--- src/rtl/multi_debouncer.sv ---
// -----------------------------------------------------------------------------
// multi_debouncer
//
// Multi-channel push-button / switch debouncer. Every channel owns a two-flop
// synchroniser, a saturating up/down hysteresis counter, a registered stable
// level, one-cycle rise/fall pulses and an auto-repeat pulse generator that
// fires while the debounced level stays high.
//
// Parameters
//   CHANNELS       number of independent channels
//   COUNTER_BITS   hysteresis counter width (MAX = 2^COUNTER_BITS - 1, >= 2)
//   REPEAT_BITS    width of each channel's auto-repeat timer
//   REPEAT_DELAY   cycles from rise to the first repeat pulse (>= 2)
//   REPEAT_PERIOD  cycles between later repeat pulses (>= 2)
//
// Ports
//   clk             system clock, rising edge
//   reset           asynchronous, active-high reset
//   repeat_en       global auto-repeat enable (level)
//   input_unstable  raw asynchronous inputs, one bit per channel
//   output_stable   debounced level per channel
//   rise_pulse      one-cycle pulse on a debounced 0->1 transition
//   fall_pulse      one-cycle pulse on a debounced 1->0 transition
//   repeat_pulse    one-cycle auto-repeat pulses while the level is held
// -----------------------------------------------------------------------------
module multi_debouncer #(
    parameter int unsigned CHANNELS      = 4,
    parameter int unsigned COUNTER_BITS  = 7,
    parameter int unsigned REPEAT_BITS   = 24,
    parameter int unsigned REPEAT_DELAY  = 5000000,
    parameter int unsigned REPEAT_PERIOD = 1000000
) (
    input  logic                clk,
    input  logic                reset,
    input  logic                repeat_en,
    input  logic [CHANNELS-1:0] input_unstable,
    output logic [CHANNELS-1:0] output_stable,
    output logic [CHANNELS-1:0] rise_pulse,
    output logic [CHANNELS-1:0] fall_pulse,
    output logic [CHANNELS-1:0] repeat_pulse
);

    // Counter landmarks: the level flips on the edge that moves the counter
    // onto one of its rails, so the comparisons are against MAX-1 and 1.
    localparam logic [COUNTER_BITS-1:0] CNT_MAX      = {COUNTER_BITS{1'b1}};
    localparam logic [COUNTER_BITS-1:0] CNT_ONE      = COUNTER_BITS'(1);
    localparam logic [COUNTER_BITS-1:0] CNT_NEAR_MAX = CNT_MAX - CNT_ONE;

    // Terminal timer values; the timer counts 0..N-1 so a pulse lands N
    // edges after the timer was cleared.
    localparam logic [REPEAT_BITS-1:0] TMR_ONE     = REPEAT_BITS'(1);
    localparam logic [REPEAT_BITS-1:0] DELAY_LAST  = REPEAT_BITS'(REPEAT_DELAY - 1);
    localparam logic [REPEAT_BITS-1:0] PERIOD_LAST = REPEAT_BITS'(REPEAT_PERIOD - 1);

    typedef enum logic [1:0] {
        ST_IDLE   = 2'd0,
        ST_WAIT   = 2'd1,
        ST_REPEAT = 2'd2
    } rpt_state_e;

    // -------------------------------------------------------------------------
    // Two-flop synchroniser for all channels; only sync2_q feeds the logic.
    // -------------------------------------------------------------------------
    logic [CHANNELS-1:0] sync1_q;
    logic [CHANNELS-1:0] sync2_q;

    always_ff @(posedge clk or posedge reset) begin : sync_reg
        if (reset) begin
            sync1_q <= '0;
            sync2_q <= '0;
        end else begin
            sync1_q <= input_unstable;
            sync2_q <= sync1_q;
        end
    end

    // -------------------------------------------------------------------------
    // Per-channel debounce and auto-repeat
    // -------------------------------------------------------------------------
    for (genvar ch = 0; ch < CHANNELS; ch++) begin : g_chan

        logic [COUNTER_BITS-1:0] cnt_q;
        logic [COUNTER_BITS-1:0] cnt_d;
        logic                    stable_q;
        logic                    stable_d;
        logic                    rise_q;
        logic                    rise_d;
        logic                    fall_q;
        logic                    fall_d;
        logic                    set_c;
        logic                    clr_c;

        rpt_state_e              state_q;
        rpt_state_e              state_d;
        logic [REPEAT_BITS-1:0]  timer_q;
        logic [REPEAT_BITS-1:0]  timer_d;
        logic                    rpt_q;
        logic                    rpt_d;

        // Saturating counter: climbs while the synchronised input is high,
        // falls while it is low, never wraps.
        always_comb begin : cnt_next
            cnt_d = cnt_q;
            if (sync2_q[ch] && (cnt_q != CNT_MAX)) begin
                cnt_d = cnt_q + CNT_ONE;
            end else if (!sync2_q[ch] && (cnt_q != '0)) begin
                cnt_d = cnt_q - CNT_ONE;
            end
        end

        // Level events: only the step onto a rail can change the level,
        // which is what gives the hysteresis between 0 and MAX.
        assign set_c = sync2_q[ch] && (cnt_q == CNT_NEAR_MAX) && !stable_q;
        assign clr_c = !sync2_q[ch] && (cnt_q == CNT_ONE) && stable_q;

        // Level and edge-pulse next values.
        always_comb begin : level_next
            stable_d = stable_q;
            rise_d   = set_c;
            fall_d   = clr_c;
            if (set_c) begin
                stable_d = 1'b1;
            end else if (clr_c) begin
                stable_d = 1'b0;
            end
        end

        // Counter, level and edge-pulse registers.
        always_ff @(posedge clk or posedge reset) begin : level_reg
            if (reset) begin
                cnt_q    <= '0;
                stable_q <= 1'b0;
                rise_q   <= 1'b0;
                fall_q   <= 1'b0;
            end else begin
                cnt_q    <= cnt_d;
                stable_q <= stable_d;
                rise_q   <= rise_d;
                fall_q   <= fall_d;
            end
        end

        // Repeat FSM state register (timer and registered pulse ride along).
        always_ff @(posedge clk or posedge reset) begin : rpt_state_reg
            if (reset) begin
                state_q <= ST_IDLE;
                timer_q <= '0;
                rpt_q   <= 1'b0;
            end else begin
                state_q <= state_d;
                timer_q <= timer_d;
                rpt_q   <= rpt_d;
            end
        end

        // Repeat FSM next state. A fall always wins; a disabled repeat parks
        // the FSM in WAIT with a cleared timer so re-enabling restarts the
        // full initial delay.
        always_comb begin : rpt_next
            state_d = state_q;
            timer_d = timer_q;
            unique case (state_q)
                ST_IDLE: begin
                    if (set_c) begin
                        state_d = ST_WAIT;
                        timer_d = '0;
                    end
                end
                ST_WAIT: begin
                    if (clr_c) begin
                        state_d = ST_IDLE;
                        timer_d = '0;
                    end else if (!repeat_en) begin
                        state_d = ST_WAIT;
                        timer_d = '0;
                    end else if (timer_q == DELAY_LAST) begin
                        state_d = ST_REPEAT;
                        timer_d = '0;
                    end else begin
                        timer_d = timer_q + TMR_ONE;
                    end
                end
                ST_REPEAT: begin
                    if (clr_c) begin
                        state_d = ST_IDLE;
                        timer_d = '0;
                    end else if (!repeat_en) begin
                        state_d = ST_WAIT;
                        timer_d = '0;
                    end else if (timer_q == PERIOD_LAST) begin
                        timer_d = '0;
                    end else begin
                        timer_d = timer_q + TMR_ONE;
                    end
                end
                default: begin
                    state_d = ST_IDLE;
                    timer_d = '0;
                end
            endcase
        end

        // Repeat FSM output: pulse when the running timer expires, unless
        // repeat is disabled or a fall lands on the same edge.
        always_comb begin : rpt_out
            rpt_d = 1'b0;
            if (repeat_en && !clr_c) begin
                if ((state_q == ST_WAIT) && (timer_q == DELAY_LAST)) begin
                    rpt_d = 1'b1;
                end else if ((state_q == ST_REPEAT) && (timer_q == PERIOD_LAST)) begin
                    rpt_d = 1'b1;
                end
            end
        end

        assign output_stable[ch] = stable_q;
        assign rise_pulse[ch]    = rise_q;
        assign fall_pulse[ch]    = fall_q;
        assign repeat_pulse[ch]  = rpt_q;

    end : g_chan

endmodule : multi_debouncer

--- config.mk ---
export PLATFORM = ihp-sg13g2
export DESIGN_NAME = multi_debouncer
export DESIGN_NICKNAME = d
export VERILOG_FILES = /design/src/rtl/multi_debouncer.sv
export SDC_FILE = /design/constraint.sdc
export NUM_CORES = 1
export LEC_CHECK = 0
export ABC_CLOCK_PERIOD_IN_PS = 7600
export BUFFER_PORTS_ARGS = -buffer_cell sg13g2_buf_2
export CORE_ASPECT_RATIO = 0.5
export CORE_MARGIN = 20
export CORE_UTILIZATION = 35
export CTS_CLUSTER_DIAMETER = 120
export DETAILED_ROUTE_END_ITERATION = 7
export HOLD_SLACK_MARGIN = 0.1
export PLACE_DENSITY = 0.57
export SLEW_MARGIN = 20
export SYNTH_ARGS = -nofsm -noshare
export SYNTH_HDL_FRONTEND = slang
export SYNTH_SLANG_ARGS = --single-unit
--- constraint.sdc ---
create_clock -name clk -period 7.6 [get_ports clk]
set_clock_uncertainty 0.1 [all_clocks]
set_input_delay 0.38 -clock clk [delete_from_list [all_inputs] [get_ports clk]]
set_output_delay 0.38 -clock clk [all_outputs]
set_load 0.03 [all_outputs]
--- ihp-sg13g2_excerpts/config.mk ---
# Excerpt of ihp-sg13g2/config.mk
# The design's config.mk overrides what is set with ?=.
export DONT_USE_CELLS += \
sg13g2_lgcp_1 \
sg13g2_sighold \
sg13g2_slgcp_1 \
sg13g2_dfrbp_2
export IO_PLACER_V ?= Metal2
export IO_PLACER_H ?= Metal3
export MIN_ROUTING_LAYER    ?= Metal2
export MAX_ROUTING_LAYER    ?= Metal5
--- ihp-sg13g2_excerpts/tech.lef ---
# Excerpt of ihp-sg13g2/lef/sg13g2_tech.lef
LAYER Metal1
  TYPE ROUTING ;
  DIRECTION HORIZONTAL ;
  PITCH 0.42 ;
  WIDTH 0.16 ;
END Metal1
LAYER Metal2
  TYPE ROUTING ;
  DIRECTION VERTICAL ;
  PITCH 0.48 ;
  WIDTH 0.20 ;
END Metal2
LAYER Metal3
  TYPE ROUTING ;
  DIRECTION HORIZONTAL ;
  PITCH 0.42 ;
  WIDTH 0.20 ;
END Metal3
LAYER Metal4
  TYPE ROUTING ;
  DIRECTION VERTICAL ;
  PITCH 0.48 ;
  WIDTH 0.20 ;
END Metal4
LAYER Metal5
  TYPE ROUTING ;
  DIRECTION HORIZONTAL ;
  PITCH 0.42 ;
  WIDTH 0.20 ;
END Metal5
# Excerpt of ihp-sg13g2/lef/sg13g2_stdcell.lef
SITE CoreSite
  CLASS CORE ;
  SIZE 0.48 BY 3.78 ;
END CoreSite
--- ihp-sg13g2_excerpts/setRC.tcl ---
# Excerpt of ihp-sg13g2/setRC.tcl
# kohm/um and pF/um, for estimates until the routed wires are extracted.
set_layer_rc -layer Metal2 -resistance 2.53519E-03 -capacitance 1.69121E-04
set_layer_rc -layer Metal3 -resistance 1.54329E-03 -capacitance 1.82832E-04
set_layer_rc -layer Metal4 -resistance 6.31424E-04 -capacitance 1.66454E-04
set_layer_rc -layer Metal5 -resistance 6.84051E-04 -capacitance 8.57431E-05
set_wire_rc -signal -resistance 2.07259E-03 -capacitance 1.73072E-04
set_wire_rc -clock -resistance 2.48603E-03 -capacitance 1.44812E-04
--- ihp-sg13g2_excerpts/cells.lib ---
/* Excerpt of the cell library that the flow read, with its values unchanged. It holds, for a
   selection of cell families, the type with the most instances after synthesis. Some cells of the
   worst setup path after layout are included. Some of that path's arcs have their delay table, in
   full. Of an arc's conditions, only those that set its delay on the path are kept. Everything else
   is left out. */
/* ihp-sg13g2/lib/sg13g2_stdcell_typ_1p20V_25C.lib */
library (sg13g2_stdcell_typ_1p20V_25C) {
  delay_model : table_lookup;
  capacitive_load_unit (1,pf);
  leakage_power_unit : "1pW";
  time_unit : "1ns";
  voltage_unit : "1V";
  input_threshold_pct_fall : 50;
  input_threshold_pct_rise : 50;
  nom_temperature : 25;
  nom_voltage : 1.2;
  output_threshold_pct_fall : 50;
  output_threshold_pct_rise : 50;
  slew_lower_threshold_pct_fall : 20;
  slew_lower_threshold_pct_rise : 20;
  slew_upper_threshold_pct_fall : 80;
  slew_upper_threshold_pct_rise : 80;
  operating_conditions (sg13g2_stdcell_typ_1p20V_25C) {
    process : 1;
    temperature : 25;
    voltage : 1.2;
  }
  lu_table_template (TIMING_DELAY_7x7ds1) {
    variable_1 : input_net_transition;
    variable_2 : total_output_net_capacitance;
  }
  cell (sg13g2_a221oi_1) {
    area : 14.5152;
    pin (Y) {
      direction : "output";
      function : "!((A1*A2)+(B1*B2)+C1)";
      timing () {
        related_pin : "A2";
        timing_sense : negative_unate;
        timing_type : combinational;
        when : "(A1 * B1 * !B2 * !C1)";
        cell_rise (TIMING_DELAY_7x7ds1) {
          index_1 ("0.0186, 0.0966, 0.174, 0.3294, 0.6408, 1.263, 2.5074");
          index_2 ("0.001, 0.0234, 0.039, 0.0648, 0.108, 0.18, 0.3");
          values ( \
            "0.118621, 0.318279, 0.455509, 0.682144, 1.06126, 1.69295, 2.74547", \
            "0.148888, 0.349803, 0.48724, 0.714417, 1.09371, 1.72585, 2.77782", \
            "0.16945, 0.373222, 0.510878, 0.738071, 1.11769, 1.74922, 2.80309", \
            "0.200227, 0.415539, 0.554807, 0.782205, 1.16219, 1.79458, 2.84683", \
            "0.241427, 0.486626, 0.633852, 0.867223, 1.24912, 1.88153, 2.93511", \
            "0.2868, 0.592015, 0.759565, 1.01333, 1.41199, 2.05194, 3.10514", \
            "0.339234, 0.742133, 0.949066, 1.24206, 1.68704, 2.36914, 3.44898" \
          );
        }
      }
    }
    pin (A1) {
      direction : "input";
      capacitance : 0.00296655;
    }
    pin (A2) {
      direction : "input";
      capacitance : 0.00300247;
    }
    pin (B1) {
      direction : "input";
      capacitance : 0.00292453;
    }
    pin (B2) {
      direction : "input";
      capacitance : 0.00302059;
    }
    pin (C1) {
      direction : "input";
      capacitance : 0.0028559;
    }
  }
  cell (sg13g2_dfrbpq_1) {
    area : 48.9888;
    cell_leakage_power : 510.516;
    pin (Q) {
      direction : "output";
      function : "IQ";
    }
    pin (CLK) {
      direction : "input";
      capacitance : 0.00276968;
    }
    pin (D) {
      direction : "input";
      capacitance : 0.00141962;
    }
    pin (RESET_B) {
      direction : "input";
      capacitance : 0.00508666;
    }
    ff (IQ,IQN) {
      clear : "RESET_B'";
      clocked_on : "CLK";
      next_state : "D";
    }
  }
  cell (sg13g2_nand4_1) {
    area : 10.8864;
    pin (Y) {
      direction : "output";
      function : "!(A*B*C*D)";
      timing () {
        related_pin : "C";
        timing_sense : negative_unate;
        timing_type : combinational;
        cell_fall (TIMING_DELAY_7x7ds1) {
          index_1 ("0.0186, 0.0966, 0.174, 0.3294, 0.6408, 1.263, 2.5074");
          index_2 ("0.001, 0.0234, 0.039, 0.0648, 0.108, 0.18, 0.3");
          values ( \
            "0.0791897, 0.257114, 0.379621, 0.581898, 0.920276, 1.48483, 2.42468", \
            "0.10484, 0.287102, 0.410026, 0.612881, 0.951772, 1.51633, 2.45636", \
            "0.122763, 0.31317, 0.436788, 0.639716, 0.978718, 1.5433, 2.48382", \
            "0.149237, 0.359991, 0.487556, 0.692292, 1.03187, 1.59691, 2.53813", \
            "0.184844, 0.43981, 0.57861, 0.793643, 1.13878, 1.70466, 2.64554", \
            "0.231357, 0.56474, 0.728882, 0.968928, 1.3381, 1.91894, 2.86522", \
            "0.305536, 0.750595, 0.96008, 1.24848, 1.67121, 2.30329, 3.28792" \
          );
        }
      }
    }
    pin (A) {
      direction : "input";
      capacitance : 0.00287103;
    }
    pin (B) {
      direction : "input";
      capacitance : 0.00301034;
    }
    pin (C) {
      direction : "input";
      capacitance : 0.00302907;
    }
    pin (D) {
      direction : "input";
      capacitance : 0.00299934;
    }
  }
  cell (sg13g2_nor2_1) {
    area : 7.2576;
    cell_leakage_power : 82.9235;
    pin (Y) {
      direction : "output";
      function : "!(A+B)";
    }
    pin (A) {
      direction : "input";
      capacitance : 0.00304068;
    }
    pin (B) {
      direction : "input";
      capacitance : 0.00291906;
    }
  }
  cell (sg13g2_nor4_2) {
    area : 21.7728;
    pin (Y) {
      direction : "output";
      function : "!(A+B+C+D)";
      timing () {
        related_pin : "A";
        timing_sense : negative_unate;
        timing_type : combinational;
        cell_rise (TIMING_DELAY_7x7ds1) {
          index_1 ("0.0186, 0.0966, 0.174, 0.3294, 0.6408, 1.263, 2.5074");
          index_2 ("0.001, 0.0468, 0.078, 0.1296, 0.216, 0.36, 0.6");
          values ( \
            "0.111204, 0.386114, 0.570494, 0.875226, 1.38517, 2.23498, 3.65122", \
            "0.13666, 0.41212, 0.597162, 0.9026, 1.41326, 2.26325, 3.67965", \
            "0.153314, 0.431654, 0.616906, 0.92241, 1.43355, 2.28362, 3.69974", \
            "0.175937, 0.465974, 0.651832, 0.95763, 1.47227, 2.31937, 3.73643", \
            "0.202236, 0.523651, 0.715443, 1.02435, 1.53574, 2.3867, 3.80406", \
            "0.226634, 0.61119, 0.819002, 1.14323, 1.66535, 2.51877, 3.93516", \
            "0.251214, 0.738489, 0.981652, 1.3404, 1.89618, 2.77534, 4.20275" \
          );
        }
      }
    }
    pin (A) {
      direction : "input";
      capacitance : 0.00575888;
    }
    pin (B) {
      direction : "input";
      capacitance : 0.00571716;
    }
    pin (C) {
      direction : "input";
      capacitance : 0.00567206;
    }
    pin (D) {
      direction : "input";
      capacitance : 0.00553397;
    }
  }
  cell (sg13g2_xnor2_1) {
    area : 14.5152;
    cell_leakage_power : 194.767;
    pin (Y) {
      direction : "output";
      function : "!(A^B)";
    }
    pin (A) {
      direction : "input";
      capacitance : 0.00562179;
    }
    pin (B) {
      direction : "input";
      capacitance : 0.00508831;
    }
  }
}
# --- Use of the excerpt's cells after synthesis ---
synth_cells_by_type:
  columns: ["cell_type", "n", "total_area_um2"]
  rows:
  - ["dfrbpq_1", 156, 7642.3]
  - ["nor2_1", 136, 987.0]
  - ["xnor2_1", 69, 1001.5]
  - ["nand4_1", 45, 489.9]
  - ["nor4_2", 5, 108.9]
  - ["a221oi_1", 4, 58.1]
  - ["other types (29)", 565, 5497.4]
  - ["total", 980, 15785.1]

# --- Cell delays on the worst setup path of the routed design ---
# Loads are pin plus wire capacitance. Wire resistance can move a delay away from a plain table lookup.
layout_path_start:
  path_type: "register -> register"
  launch_clk_at_ns: 0.2902
layout_path_arcs:
  columns: ["cell_type", "arc", "edges", "input_wire_delay_ns", "input_transition_ns", "fanout", "load_cap_pF", "cell_delay_ns"]
  rows:
  - ["dfrbpq_1", "CLK to Q", "rise to fall", 0.0000, 0.0192, 8, 0.0378, 0.2412]
  - ["nor4_2", "A to Y", "fall to rise", 0.0005, 0.1210, 5, 0.0221, 0.2689]
  - ["nand4_1", "C to Y", "rise to fall", 0.0001, 0.2385, 5, 0.0263, 0.3558]
  - ["nand2_2", "B to Y", "fall to rise", 0.0005, 0.3188, 6, 0.0279, 0.1596]
  - ["nor2_1", "B to Y", "rise to fall", 0.0006, 0.1243, 2, 0.0083, 0.0748]
  - ["a221oi_1", "A2 to Y", "fall to rise", 0.0001, 0.0509, 5, 0.0361, 0.4426]
  - ["nor2_1", "A to Y", "rise to fall", 0.0009, 0.4988, 1, 0.0036, 0.1193]
layout_path_end:
  t_arrival_ns: 1.9551
  required_time_ns: 7.6553
  slack_ns: 5.7002

==> results.json <==
{
  "status": "finished, violations left",
  "failed_checks": "max-fanout violations",
  "crit_path_max_incr_delay_ns": 0.44,
  "holdPathStages": 0,
  "final_cell_mix": "156 x dfrbpq_1, 136 x nor2_1, 69 x xnor2_1, 63 x nand2_1, 56 x buf_1",
  "nets": 1035,
  "grt_usage_pct": 5.15,
  "final_hold_viol_count": 0,
  "worst_pin_slew_ns": 0.499,
  "crit_buf_inv": 0,
  "io-pin-count": 23,
  "tns_ns": 0,
  "ant_nets": 0,
  "worstPathArrival_ns": 1.96,
  "yosysWarnings": 1,
  "synthesis.nets": 987,
  "dr.first_iter.drc_count": 303,
  "path_max_fanout": 8,
  "vias_per_cell": 6.39,
  "final_common_cell": "dfrbpq_1",
  "fmax_mhz": 526,
  "utilization_pct": 40.4,
  "antenna_cells": 0,
  "crit_family": "simple AND/OR/NAND/NOR gates",
  "tap_cells": 0,
  "clkSlewWorstSetupHoldPaths_ns": 0.02,
  "crit_path_cell_trace": "nor4_2, nand4_1, nand2_2, nor2_1, a221oi_1, nor2_1",
  "cts_setup_buffers": 0,
  "ir_worst_vdd_mv": 8.73,
  "grt.overflow.total": 0,
  "start_kind": "flip-flop",
  "synth.distinct_cells": 35,
  "relSlewSlack_pct": 80.1,
  "grt_first_pass_wirelength_mm": 41.3,
  "cap_violations": 0,
  "detail_route.first_pass.iterations": 4,
  "ys_ff_latch": 156,
  "clock-sinks": 156,
  "cts_tree": "done",
  "drive_gt1_share_pct": 8.64,
  "clk_latency_ns": 0.30,
  "hp-class": "flip-flop to flip-flop",
  "syn_inst": 980,
  "core_region_area_um2": 44200,
  "drc": 0,
  "cts_htree_levels": 5,
  "r2r_cells": 6,
  "grt_max_degree": 17,
  "fin_crit_ns": 1.90,
  "worst_path_max_delay_cell": "a221oi_1",
  "synth_area_um2": 15800,
  "drv_fanout": 1,
  "core.rowCount": 39,
  "grt_pass1_vias": 6877,
  "setup_viol": 0,
  "holdBufCountCts": 7,
  "ys_seq_area_share_pct": 48.4,
  "io_buffers": 22,
  "antenna_found_initial": 0,
  "place_hpwl_mm": 17.8,
  "die_w_um": 340,
  "report.final.slew_viol_count": 0,
  "multi_input_area_um2": 7020,
  "die_y_um": 190,
  "cts-root-buf": "buf_16",
  "cp.required_ns": 7.66,
  "cp.depth": 6,
  "crit_top_cell": "nor2_1",
  "power.leakage_nw": 1750,
  "dieArea_um2": 64700,
  "ctsResizeCount": 0,
  "gp_congestion": 0.454,
  "fin_crit_sh_pct": 25.0,
  "rsz0062_at_grt": "false",
  "wl_per_cell_um": 23.9,
  "crit_type": "flip-flop to flip-flop",
  "layout.area.seq_um2": 7640,
  "avgSynthCellArea_um2": 16.1,
  "n_fill_cell": 2716,
  "start_util_pct": 35.7,
  "vias": 6586,
  "syn_to_final_growth_pct": 13.2,
  "cts_buffers": 49,
  "cts_buffer_depth": 3,
  "power_density_nw_per_um2": 167,
  "cp-end-kind": "flip-flop",
  "drt_wl_total_mm": 24.7
}
==> cell usage after synthesis (all sizes together) <==
library cell / n / share of area (%)
a21o: 9 / 0.72
mux2: 4 / 0.46
o21ai: 50 / 2.9
dfrbpq: 156 / 48
nor3: 46 / 2.8
nand2b: 24 / 1.4
and3: 13 / 1.0
or3: 3 / 0.24
xnor2: 69 / 6.3
a22oi: 5 / 0.34
nor4: 38 / 3.0
xor2: 35 / 3.2
nand3: 34 / 2.0
nand3b: 5 / 0.40
a21oi: 40 / 2.4
nor2b: 9 / 0.52
nor2: 141 / 6.6
or4: 7 / 0.64
or2: 15 / 0.86
and2: 21 / 1.2
and4: 11 / 1.0
a221oi: 4 / 0.37
nand2: 65 / 3.0
nand4: 45 / 3.1
buf: 88 / 5.6
inv: 43 / 1.5
==> final timing paths <==
check                           slack, ns              endpoint               start
max in group asynchronous            5.80    g_chan[0].cnt_q[5]               reset
worst min register to register        0.1            sync2_q[0]          sync1_q[0]
min in group asynchronous            0.29  g_chan[3].timer_q[1]               reset
worst max-delay path                 5.70  g_chan[0].timer_q[9]  g_chan[0].cnt_q[2]
worst max register to register       5.70  g_chan[0].timer_q[9]  g_chan[0].cnt_q[2]
worst min-delay path                  0.1            sync2_q[0]          sync1_q[0]
==> power breakdown <==
group	switching, mW	internal [mW]	total, mW
clock network	0.332	0.934	1.27
logic	0.192	0.137	0.329
registers	0.0979	1.29	1.38
total	0.622	2.36	2.98
==> worst register-to-register path: stages (launching register included) <==
cell and delay (ns):
dfrbpq_1 0.24, nor4_2 0.27, nand4_1 0.36, nand2_2 0.16, nor2_1 0.08, a221oi_1 0.44, nor2_1 0.12
==> routing by layer <==
layer / wire, um / share of wire [%] / track usage (%) / vias to the layer above
Metal5: 16 / 0.065 / 0 / -
Metal4: 362 / 1.5 / 0 / 4
Metal3: 10500 / 42 / 7.93 / 79
Metal2: 13800 / 56 / 13.3 / 2977
Metal1: - / - / - / 3526
==> flip-flops by register name, summed over array words and instances (netlist names) <==
register / flops
g_chan.rise_q: 4
sync1_q: 4
g_chan.stable_q: 4
g_chan.state_q: 8
g_chan.timer_q: 96
sync2_q: 4
g_chan.cnt_q: 28
g_chan.rpt_q: 4
g_chan.fall_q: 4
==> area by class of cell <==
| cell class | count | share of cell area (%) |
|---|---|---|
| clock buffer | 49 | 12.4 |
| clock inverter | 4 | 0.122 |
| inverter | 43 | 1.34 |
| multi-input combinational | 693 | 39.3 |
| sequential | 156 | 42.8 |
| timing repair buffer | 85 | 4.03 |
==> cells by family after synthesis <==
| family | after synthesis | share of synthesized area, % |
|---|---|---|
| AND/OR/NAND/NOR | 477 | 27.7 |
| multiplexers | 4 | 0.460 |
| XOR/XNOR | 104 | 9.56 |
| AO/OA/AOI/OAI | 108 | 6.68 |
| buffers and inverters | 131 | 7.14 |
| flip-flops | 156 | 48.4 |
==> metrics by stage <==
| stage | total power, mW | instances | hold slack, ns | setup slack (ns) | instance area (um^2) |
|---|---|---|---|---|---|
| after floorplan | 1.70 | 980 | 0.0836 | 4.26 | 15800 |
| after global placement | 1.71 | 970 | 0.0852 | 5.51 | 15500 |
| after detailed placement | 1.72 | 970 | 0.0850 | 5.44 | 15500 |
| after CTS | 3.00 | 1030 | 0.104 | 5.71 | 17900 |
| after global routing | 3.09 | 1030 | 0.111 | 5.54 | 17900 |
| final | 2.98 | 1030 | 0.100 | 5.70 | 17900 |
(Power assumes the default switching activity.)
